--- config.mk ---
export PLATFORM = ihp-sg13g2
export DESIGN_NAME = status_register
export DESIGN_NICKNAME = d
export VERILOG_FILES = /design/src/rtl/cpu_pkg.sv /design/src/rtl/status_branch_eval.sv /design/src/rtl/status_register.sv
export SDC_FILE = /design/constraint.sdc
export NUM_CORES = 1
export LEC_CHECK = 0
export BUFFER_PORTS_ARGS = -buffer_cell sg13g2_buf_2
export CAP_MARGIN = 30
export CORE_AREA = 35 35 98 101
export CTS_BUF_LIST = sg13g2_buf_16
export DETAILED_ROUTE_END_ITERATION = 12
export DIE_AREA = 0 0 133 136
export SLEW_MARGIN = 10
export SYNTH_ARGS = -nofsm -noshare
export SYNTH_HDL_FRONTEND = slang
export SYNTH_HIERARCHICAL = 1
export SYNTH_SLANG_ARGS = --single-unit
--- constraint.sdc ---
create_clock -name clk -period 0.8 [get_ports clk]
set_input_delay 0.04 -clock clk [delete_from_list [all_inputs] [get_ports clk]]
set_output_delay 0.04 -clock clk [all_outputs]
set_load 0.005 [all_outputs]
--- src/rtl/cpu_pkg.sv ---
// Shared CPU definitions: flag operation and branch condition encodings,
// processor status bit positions and the status value loaded at reset.
package cpu_pkg;

    typedef enum logic [2:0] {
        FOP_NOP = 3'd0,
        FOP_SEC = 3'd1,
        FOP_CLC = 3'd2,
        FOP_SEI = 3'd3,
        FOP_CLI = 3'd4,
        FOP_SED = 3'd5,
        FOP_CLD = 3'd6,
        FOP_CLV = 3'd7
    } flag_op_t;

    typedef enum logic [2:0] {
        BR_BPL = 3'd0,
        BR_BMI = 3'd1,
        BR_BVC = 3'd2,
        BR_BVS = 3'd3,
        BR_BCC = 3'd4,
        BR_BCS = 3'd5,
        BR_BNE = 3'd6,
        BR_BEQ = 3'd7
    } branch_cond_t;

    // Bit positions inside the packed status byte {N,V,1,B,D,I,Z,C}
    localparam int FLAG_C = 0;
    localparam int FLAG_Z = 1;
    localparam int FLAG_I = 2;
    localparam int FLAG_D = 3;
    localparam int FLAG_B = 4;
    localparam int FLAG_U = 5;
    localparam int FLAG_V = 6;
    localparam int FLAG_N = 7;

    // Bit positions inside the ALU update mask / ALU flag vector
    localparam int ALU_C = 0;
    localparam int ALU_Z = 1;
    localparam int ALU_N = 2;
    localparam int ALU_V = 3;

    localparam logic [7:0] STATUS_RESET = 8'h34;

    function automatic logic [7:0] pack_status(
        input logic n,
        input logic v,
        input logic b,
        input logic d,
        input logic i,
        input logic z,
        input logic c
    );
        return {n, v, 1'b1, b, d, i, z, c};
    endfunction

endpackage

--- src/rtl/status_branch_eval.sv ---
// Combinational branch condition evaluator: selects one flag test from the
// current N/V/C/Z state according to the branch condition code.
module status_branch_eval
    import cpu_pkg::*;
(
    input  logic       flag_n,
    input  logic       flag_v,
    input  logic       flag_c,
    input  logic       flag_z,
    input  logic [2:0] branch_cond,
    output logic       branch_taken
);

    branch_cond_t cond;
    assign cond = branch_cond_t'(branch_cond);

    always_comb begin
        branch_taken = 1'b0;
        case (cond)
            BR_BPL:  branch_taken = ~flag_n;
            BR_BMI:  branch_taken = flag_n;
            BR_BVC:  branch_taken = ~flag_v;
            BR_BVS:  branch_taken = flag_v;
            BR_BCC:  branch_taken = ~flag_c;
            BR_BCS:  branch_taken = flag_c;
            BR_BNE:  branch_taken = ~flag_z;
            BR_BEQ:  branch_taken = flag_z;
            default: branch_taken = 1'b0;
        endcase
    end

endmodule

--- src/rtl/status_register.sv ---
// Processor status register (C,Z,I,D,V,N) with delayed interrupt mask.
// Define STATUS_DECIMAL_EN to store the D flag; otherwise D reads 0.
module status_register
    import cpu_pkg::*;
#(
    parameter logic [7:0] RESET_VALUE = STATUS_RESET
) (
    input  logic       clk,
    input  logic       reset,
    input  logic       alu_flag_carry,
    input  logic       alu_flag_zero,
    input  logic       alu_flag_neg,
    input  logic       alu_flag_overflow,
    input  logic [3:0] alu_update_mask,
    input  logic [2:0] flag_op,
    input  logic       load_p,
    input  logic [7:0] data_in,
    input  logic       push_brk,
    input  logic [2:0] branch_cond,
    output logic [7:0] status_out,
    output logic [7:0] push_byte,
    output logic       carry_out,
    output logic       branch_taken,
    output logic       irq_mask
);

    flag_op_t op;
    assign op = flag_op_t'(flag_op);

    logic c_reg, z_reg, i_reg, v_reg, n_reg;
    logic c_next, z_next, i_next, v_next, n_next;
    logic irq_mask_reg;
    logic d_flag;

    logic [3:0] alu_flags;
    logic [3:0] alu_current;
    logic [3:0] alu_merged;

    assign alu_flags   = {alu_flag_overflow, alu_flag_neg, alu_flag_zero, alu_flag_carry};
    assign alu_current = {v_reg, n_reg, z_reg, c_reg};

    generate
        for (genvar gi = 0; gi < 4; gi++) begin : g_alu_merge
            assign alu_merged[gi] = alu_update_mask[gi] ? alu_flags[gi] : alu_current[gi];
        end
    endgenerate

    // Stack load takes the whole byte; otherwise flag_op overrides the ALU write.
    always_comb begin
        c_next = alu_merged[ALU_C];
        z_next = alu_merged[ALU_Z];
        n_next = alu_merged[ALU_N];
        v_next = alu_merged[ALU_V];
        i_next = i_reg;
        if (load_p) begin
            c_next = data_in[FLAG_C];
            z_next = data_in[FLAG_Z];
            i_next = data_in[FLAG_I];
            v_next = data_in[FLAG_V];
            n_next = data_in[FLAG_N];
        end else begin
            case (op)
                FOP_SEC: c_next = 1'b1;
                FOP_CLC: c_next = 1'b0;
                FOP_SEI: i_next = 1'b1;
                FOP_CLI: i_next = 1'b0;
                FOP_CLV: v_next = 1'b0;
                default: ;
            endcase
        end
    end

    always_ff @(posedge clk) begin
        if (reset) begin
            c_reg        <= RESET_VALUE[FLAG_C];
            z_reg        <= RESET_VALUE[FLAG_Z];
            i_reg        <= RESET_VALUE[FLAG_I];
            v_reg        <= RESET_VALUE[FLAG_V];
            n_reg        <= RESET_VALUE[FLAG_N];
            irq_mask_reg <= 1'b1;
        end else begin
            c_reg        <= c_next;
            z_reg        <= z_next;
            i_reg        <= i_next;
            v_reg        <= v_next;
            n_reg        <= n_next;
            irq_mask_reg <= i_reg;
        end
    end

`ifdef STATUS_DECIMAL_EN
    logic d_reg, d_next;

    always_comb begin
        d_next = d_reg;
        if (load_p) begin
            d_next = data_in[FLAG_D];
        end else if (op == FOP_SED) begin
            d_next = 1'b1;
        end else if (op == FOP_CLD) begin
            d_next = 1'b0;
        end
    end

    always_ff @(posedge clk) begin
        if (reset) begin
            d_reg <= RESET_VALUE[FLAG_D];
        end else begin
            d_reg <= d_next;
        end
    end

    assign d_flag = d_reg;

    logic unused_bits;
    assign unused_bits = ^data_in[FLAG_U:FLAG_B];
`else
    assign d_flag = 1'b0;

    // B/U positions are never stored, and D is not stored in this build.
    logic unused_bits;
    assign unused_bits = ^data_in[FLAG_U:FLAG_D];
`endif

    assign status_out = pack_status(n_reg, v_reg, 1'b1, d_flag, i_reg, z_reg, c_reg);
    assign push_byte  = pack_status(n_reg, v_reg, push_brk, d_flag, i_reg, z_reg, c_reg);
    assign carry_out  = c_reg;
    assign irq_mask   = irq_mask_reg;

    status_branch_eval u_branch_eval (
        .flag_n       (n_reg),
        .flag_v       (v_reg),
        .flag_c       (c_reg),
        .flag_z       (z_reg),
        .branch_cond  (branch_cond),
        .branch_taken (branch_taken)
    );

endmodule

--- ihp-sg13g2_excerpts/config.mk ---
# Excerpt of ihp-sg13g2/config.mk
# A value set with ?= is a default, which the design's own settings replace.
export DONT_USE_CELLS += \
sg13g2_lgcp_1 \
sg13g2_sighold \
sg13g2_slgcp_1 \
sg13g2_dfrbp_2
export IO_PLACER_V ?= Metal2
export IO_PLACER_H ?= Metal3
export MIN_ROUTING_LAYER    ?= Metal2
export MAX_ROUTING_LAYER    ?= Metal5
--- ihp-sg13g2_excerpts/tech.lef ---
# Excerpt of ihp-sg13g2/lef/sg13g2_tech.lef
LAYER Metal2
  TYPE ROUTING ;
  DIRECTION VERTICAL ;
  PITCH 0.48 ;
  WIDTH 0.20 ;
END Metal2
LAYER Metal3
  TYPE ROUTING ;
  DIRECTION HORIZONTAL ;
  PITCH 0.42 ;
  WIDTH 0.20 ;
END Metal3
LAYER Metal4
  TYPE ROUTING ;
  DIRECTION VERTICAL ;
  PITCH 0.48 ;
  WIDTH 0.20 ;
END Metal4
LAYER Metal5
  TYPE ROUTING ;
  DIRECTION HORIZONTAL ;
  PITCH 0.42 ;
  WIDTH 0.20 ;
END Metal5
# Excerpt of ihp-sg13g2/lef/sg13g2_stdcell.lef
SITE CoreSite
  CLASS CORE ;
  SIZE 0.48 BY 3.78 ;
END CoreSite
--- ihp-sg13g2_excerpts/setRC.tcl ---
# Excerpt of ihp-sg13g2/setRC.tcl
# Resistance in kohm and capacitance in pF, per um of wire. Final timing uses extracted values instead.
set_layer_rc -layer Metal2 -resistance 2.53519E-03 -capacitance 1.69121E-04
set_layer_rc -layer Metal3 -resistance 1.54329E-03 -capacitance 1.82832E-04
set_layer_rc -layer Metal4 -resistance 6.31424E-04 -capacitance 1.66454E-04
set_layer_rc -layer Metal5 -resistance 6.84051E-04 -capacitance 8.57431E-05
set_wire_rc -signal -resistance 2.07259E-03 -capacitance 1.73072E-04
set_wire_rc -clock -resistance 2.48603E-03 -capacitance 1.44812E-04
--- ihp-sg13g2_excerpts/cells.lib ---
/* Parts of the Liberty data used for synthesis and timing (excerpt, values as in the source).
   Cells: for some kinds of gate, the type with the most instances after synthesis. It also covers
   part of the worst setup path after synthesis. Delay tables are given for some arcs of that path.
   Other cells, attributes and tables are omitted. */
/* ihp-sg13g2/lib/sg13g2_stdcell_typ_1p20V_25C.lib */
library (sg13g2_stdcell_typ_1p20V_25C) {
  delay_model : table_lookup;
  capacitive_load_unit (1,pf);
  leakage_power_unit : "1pW";
  time_unit : "1ns";
  voltage_unit : "1V";
  nom_temperature : 25;
  nom_voltage : 1.2;
  operating_conditions (sg13g2_stdcell_typ_1p20V_25C) {
    process : 1;
    temperature : 25;
    voltage : 1.2;
  }
  lu_table_template (TIMING_DELAY_7x7ds1) {
    variable_1 : input_net_transition;
    variable_2 : total_output_net_capacitance;
  }
  cell (sg13g2_buf_1) {
    area : 7.2576;
    cell_leakage_power : 110.317;
    pin (X) {
      direction : "output";
      function : "A";
      max_capacitance : 0.3;
    }
    pin (A) {
      direction : "input";
      capacitance : 0.00226339;
    }
  }
  cell (sg13g2_dfrbpq_1) {
    area : 48.9888;
    cell_leakage_power : 510.516;
    pin (Q) {
      direction : "output";
      function : "IQ";
      max_capacitance : 0.3;
      timing () {
        related_pin : "CLK";
        timing_sense : non_unate;
        timing_type : rising_edge;
        cell_rise (TIMING_DELAY_7x7ds1) {
          index_1 ("0.0186, 0.0966, 0.174, 0.3294, 0.6408, 1.263, 2.5074");
          index_2 ("0.001, 0.0234, 0.039, 0.0648, 0.108, 0.18, 0.3");
          values ( \
            "0.156312, 0.221556, 0.264872, 0.336742, 0.456284, 0.655461, 0.98727", \
            "0.193883, 0.259702, 0.303134, 0.374646, 0.494267, 0.693571, 1.02603", \
            "0.219552, 0.28525, 0.328671, 0.400172, 0.519756, 0.718981, 1.05283", \
            "0.258003, 0.323679, 0.367198, 0.438686, 0.558207, 0.75734, 1.0894", \
            "0.313349, 0.378983, 0.422406, 0.494019, 0.613563, 0.812697, 1.14462", \
            "0.389671, 0.455303, 0.498808, 0.570266, 0.689911, 0.889149, 1.22102", \
            "0.492522, 0.55849, 0.601935, 0.673454, 0.793027, 0.992345, 1.32417" \
          );
        }
      }
    }
    pin (CLK) {
      direction : "input";
      capacitance : 0.00276968;
    }
    pin (D) {
      direction : "input";
      capacitance : 0.00141962;
    }
    pin (RESET_B) {
      direction : "input";
      capacitance : 0.00508666;
    }
    ff (IQ,IQN) {
      clear : "RESET_B'";
      clocked_on : "CLK";
      next_state : "D";
    }
  }
  cell (sg13g2_mux2_1) {
    area : 18.144;
    pin (X) {
      direction : "output";
      function : "(!S*A0)+(S*A1)";
      max_capacitance : 0.3;
      timing () {
        related_pin : "A0";
        timing_sense : positive_unate;
        timing_type : combinational;
        cell_rise (TIMING_DELAY_7x7ds1) {
          index_1 ("0.0186, 0.0966, 0.174, 0.3294, 0.6408, 1.263, 2.5074");
          index_2 ("0.001, 0.0234, 0.039, 0.0648, 0.108, 0.18, 0.3");
          values ( \
            "0.0777625, 0.147273, 0.190965, 0.26268, 0.382368, 0.581847, 0.913768", \
            "0.112718, 0.182556, 0.226343, 0.298075, 0.417865, 0.617136, 0.948978", \
            "0.136505, 0.207222, 0.25115, 0.32316, 0.442973, 0.642231, 0.974335", \
            "0.170835, 0.242963, 0.286643, 0.35909, 0.479003, 0.678387, 1.01013", \
            "0.218396, 0.296652, 0.339802, 0.411553, 0.53116, 0.730301, 1.06282", \
            "0.278558, 0.370748, 0.41202, 0.483438, 0.602774, 0.802315, 1.13396", \
            "0.350312, 0.463567, 0.511556, 0.583101, 0.703297, 0.902573, 1.23461" \
          );
        }
      }
    }
    pin (A0) {
      direction : "input";
      capacitance : 0.00278055;
    }
    pin (A1) {
      direction : "input";
      capacitance : 0.00288461;
    }
    pin (S) {
      direction : "input";
      capacitance : 0.00505031;
    }
  }
  cell (sg13g2_nand2b_1) {
    area : 9.072;
    cell_leakage_power : 128.618;
    pin (Y) {
      direction : "output";
      function : "!(!A_N*B)";
      max_capacitance : 0.3;
    }
    pin (A_N) {
      direction : "input";
      capacitance : 0.00224218;
    }
    pin (B) {
      direction : "input";
      capacitance : 0.00302537;
    }
  }
  cell (sg13g2_nand3b_1) {
    area : 12.7008;
    pin (Y) {
      direction : "output";
      function : "!(!A_N*B*C)";
      max_capacitance : 0.3;
      timing () {
        related_pin : "C";
        timing_sense : negative_unate;
        timing_type : combinational;
        cell_fall (TIMING_DELAY_7x7ds1) {
          index_1 ("0.0186, 0.0966, 0.174, 0.3294, 0.6408, 1.263, 2.5074");
          index_2 ("0.001, 0.0234, 0.039, 0.0648, 0.108, 0.18, 0.3");
          values ( \
            "0.0602347, 0.196311, 0.289526, 0.443685, 0.701302, 1.13078, 1.84671", \
            "0.0852217, 0.226951, 0.320666, 0.475036, 0.733121, 1.16292, 1.87931", \
            "0.10193, 0.253028, 0.347963, 0.502714, 0.761096, 1.19073, 1.90678", \
            "0.125252, 0.297875, 0.3982, 0.556315, 0.81563, 1.24579, 1.96327", \
            "0.156048, 0.372453, 0.48493, 0.655241, 0.923731, 1.35708, 2.07363", \
            "0.194118, 0.488339, 0.623842, 0.820704, 1.115, 1.57035, 2.29791", \
            "0.252543, 0.653643, 0.835225, 1.07949, 1.42691, 1.93549, 2.71271" \
          );
        }
      }
    }
    pin (A_N) {
      direction : "input";
      capacitance : 0.00222256;
    }
    pin (B) {
      direction : "input";
      capacitance : 0.00297309;
    }
    pin (C) {
      direction : "input";
      capacitance : 0.00298984;
    }
  }
  cell (sg13g2_o21ai_1) {
    area : 9.072;
    cell_leakage_power : 126.64;
    pin (Y) {
      direction : "output";
      function : "!((A1+A2)*B1)";
      max_capacitance : 0.3;
    }
    pin (A1) {
      direction : "input";
      capacitance : 0.00337155;
    }
    pin (A2) {
      direction : "input";
      capacitance : 0.0033406;
    }
    pin (B1) {
      direction : "input";
      capacitance : 0.00320963;
    }
  }
}
**The excerpt's cells in the synthesized netlist**

Instances and area:

| library cell | number | total area (µm²) |
|---|---|---|
| buf_1 | 16 | 116.1 |
| dfrbpq_1 | 6 | 293.9 |
| o21ai_1 | 6 | 54.4 |
| nand2b_1 | 5 | 45.4 |
| mux2_1 | 3 | 54.4 |
| nand3b_1 | 1 | 12.7 |
| types not in the excerpt (13) | 20 | 224.9 |
| all cells | 57 | 801.9 |

**Worst setup path after synthesis, arc by arc**

OpenSTA, ideal clock, no wires.

- Kind: reg2reg
- Launch clock arrival: 0.0000 ns

Arcs:

| library cell | arc | edge in and out | input slew (ns) | output load (pF) | arc delay (ns) |
|---|---|---|---|---|---|
| dfrbpq_1 | CLK to Q | rise to rise | 0.0000 | 0.0102 | 0.1741 |
| mux2_1 | A0 to X | rise to rise | 0.0525 | 0.0031 | 0.0995 |
| nand3b_1 | C to Y | rise to fall | 0.0315 | 0.0030 | 0.0766 |
| a21oi_1 | A2 to Y | fall to rise | 0.0536 | 0.0014 | 0.0700 |

- Data arrival time: 0.4203 ns
- Required time: 0.6771 ns
- Path slack: 0.2568 ns

==> flow_summary.toml <==
[drt]
detail_route.wl_per_cell_um = 31.8
vias = 408
viasPerCell = 4.69
antenna_left = 0
first_iter_violations = 13
drt_first_pass_iters = 3
drc = 0
finalWirelength_um = 2770

[yosys]
synth_compound_area_share_pct = 14.5
synth_area_per_cell_um2 = 14.1
synth_comb_area_leader = "buffers and inverters"
synthSimpleGateAreaFrac_pct = 13.1
synth_xor_xnor_area_share_pct = 3.62
synth_area_um2 = 802
synth-warning-count = 4
netlist-cell-type-count = 19
synthMuxAreaShare_pct = 11.5
synth-seq-cells = 6
ys_seq_area_share_pct = 36.7
syn_inst = 57

[timing]
hold_violations = 0
tightest_slew_ns = 0.118
drv_fanout = 0
slew_headroom_pct = 95.3
rsz0062_at_grt = "false"
fin_skew_ns = 0.0000610
period_needed_ns = 0.740
fmax_mhz = 1350
setup_ws_ns = 0.0603
min_period_over_period_pct = 92.5
final.setup.tns_ns = 0
finalSetupViolations = 0
maxSlewViolCount = 0

[floorplanning]
taps = 0
die_height_um = 136
die_w_um = 133
core_area_mm2 = 0.00380
row_count = 16
dieArea_mm2 = 0.0181
io_pins = 45
initial_utilization_pct = 21.1

[power_and_ir_drop]
power.total_w = 0.00125
pwr-share-seq_pct = 34.9
peakVddDrop_uv = 3150
sw_frac_of_total_pct = 15.7
p_switching_w = 0.000195
powerDensity_mw_per_mm2 = 1050
p_int_w = 0.00105
pwr-share-clk_pct = 53.2
p_leak_nw = 170
power_frac_comb_pct = 12.0

[placement]
io_buffer_count = 34
placed_area_mm2 = 0.00104
gp_congestion = 0.581
dp_slack_ns = 0.159

[worst_setup_path]
cp.arrival_ns = 0.70
crit_path_end_kind = "primary output"
worstSetupPathType = "flop to primary output"
cp_cell_sequence = "mux4_1 > xnor2_1 > buf_2"
required_ns = 0.76
crit_slowest_cell = "mux4_1"
max_stage_delay_ns = 0.21
crit_fanout = 4
cp_top_family = "multiplexers"
start_kind = "flop"
worstPathBufferInverterCount = 1

[clock_network]
cts.sinks = 6
h-tree-depth = 1
cts_buffers = 3
insertion_delay_ns = 0.12
cts_max_path_buffers = 2
cts_setup_buffers = 0
cts_tree = "built"
hold_buffers = 0
cts_root_buffer = "buf_16"
clkTransAtPathRegs_ns = 0.02

[run]
max_cap_viol_count = 0

[final_layout]
final_cell_mix = "buf_2 (34), tiehi (9), o21ai_1 (6)"
final_common_cell = "buf_2"
finalNetCount = 115
final_area_mm2 = 0.00118
drive_above_1_share_pct = 43.7
areaGrowthSynthToFinish_pct = 47.3
multi_input_area_um2 = 343
seqCellArea_um2 = 296
fin_util_pct = 31.1
final.fill_count = 264
n_antenna_cell = 0

[grt]
grt_pass1_vias = 447
grt_max_degree = 9
antenna_found_initial = 0
gr-total-overflow = 0
grt_pass1_wl_um = 3620
track_usage_pct = 2.04

[min_path]
worstHoldPathType = "input port to primary output"

[run_status]
outcome = "finished, final reports clean"
-- power groups by stage --
stage	registers (W)	logic [W]	clock network (W)
2_1_floorplan	0.000431	0.0000820	0
3_3_place_gp	0.000434	0.000147	0
3_5_place_dp	0.000436	0.000149	0
4_1_cts	0.000434	0.000150	0.000671
5_1_grt	0.000437	0.000165	0.000684
6_report	0.000434	0.000149	0.000662
-- path summary, 6_finish.rpt --
kind | from | endpoint | slack, ns | cells past startpoint
worst max-delay path | z_reg | branch_taken | 0.06 | 3
worst min register to register | i_reg | irq_mask | 0.34 | 1
worst min-delay path | push_brk | push_byte[4] | 0.08 | 0
worst max register to register | v_reg | v_reg | 0.18 | 3
-- what timing repair did --
item | in CTS | in global routing
resized for setup | 0 | 1
setup endpoints to repair | 0 | 1
endpoints found under the hold margin | 0 | 0
-- metrics by stage --
step	hold WS (ns)	cells
after floorplan	0.0927	66
after detailed placement	0.0800	84
after global routing	0.0801	87
after CTS	0.0800	87
final	0.0800	87
after global placement	0.0800	84
-- metal layers --
metal	GRT usage [%]	part of all wire [%]	routed length, um
Metal2	3.14	35	963
Metal3	4.75	65	1800
Metal4	0.0254	0.25	7
Metal5	0	0	0
-- cells in the mapped netlist --
| master | n | area, um2 |
|---|---|---|
| nand3_1 | 1 | 9.07 |
| tielo | 1 | 7.26 |
| buf_1 | 16 | 116 |
| a21oi_1 | 4 | 36.3 |
| a221oi_1 | 1 | 14.5 |
| dfrbpq_1 | 6 | 294 |
| o21ai_1 | 6 | 54.4 |
| nand3b_1 | 1 | 12.7 |
| inv_1 | 2 | 10.9 |
| xnor2_1 | 2 | 29.0 |
| tiehi | 1 | 7.26 |
| nand2_1 | 1 | 7.26 |
| buf_8 | 1 | 23.6 |
| nand2b_1 | 5 | 45.4 |
| a22oi_1 | 1 | 10.8 |
| mux2_1 | 3 | 54.4 |
| nor2_1 | 3 | 21.8 |
| mux4_1 | 1 | 38.1 |
| or2_1 | 1 | 9.07 |
-- cell type report --
cell class,instances,share of cell area (%)
Sequential cell,6,25.0
Clock buffer,3,11.5
Inverter,2,0.922
Tie cell,11,6.76
Timing Repair Buffer,35,26.7
Multi-Input combinational cell,30,29.0
-- kinds of logic (layout without fill, tap and decap cells) --
kind of cell / count (synthesis) / after routing
mux: 4 / 4
simple gates: 12 / 12
buf+inv: 19 / 40
other cells: 2 / 11
compound gates: 12 / 12
flops: 6 / 6
xor+xnor: 2 / 2
Power figures use the tool's default switching activity.
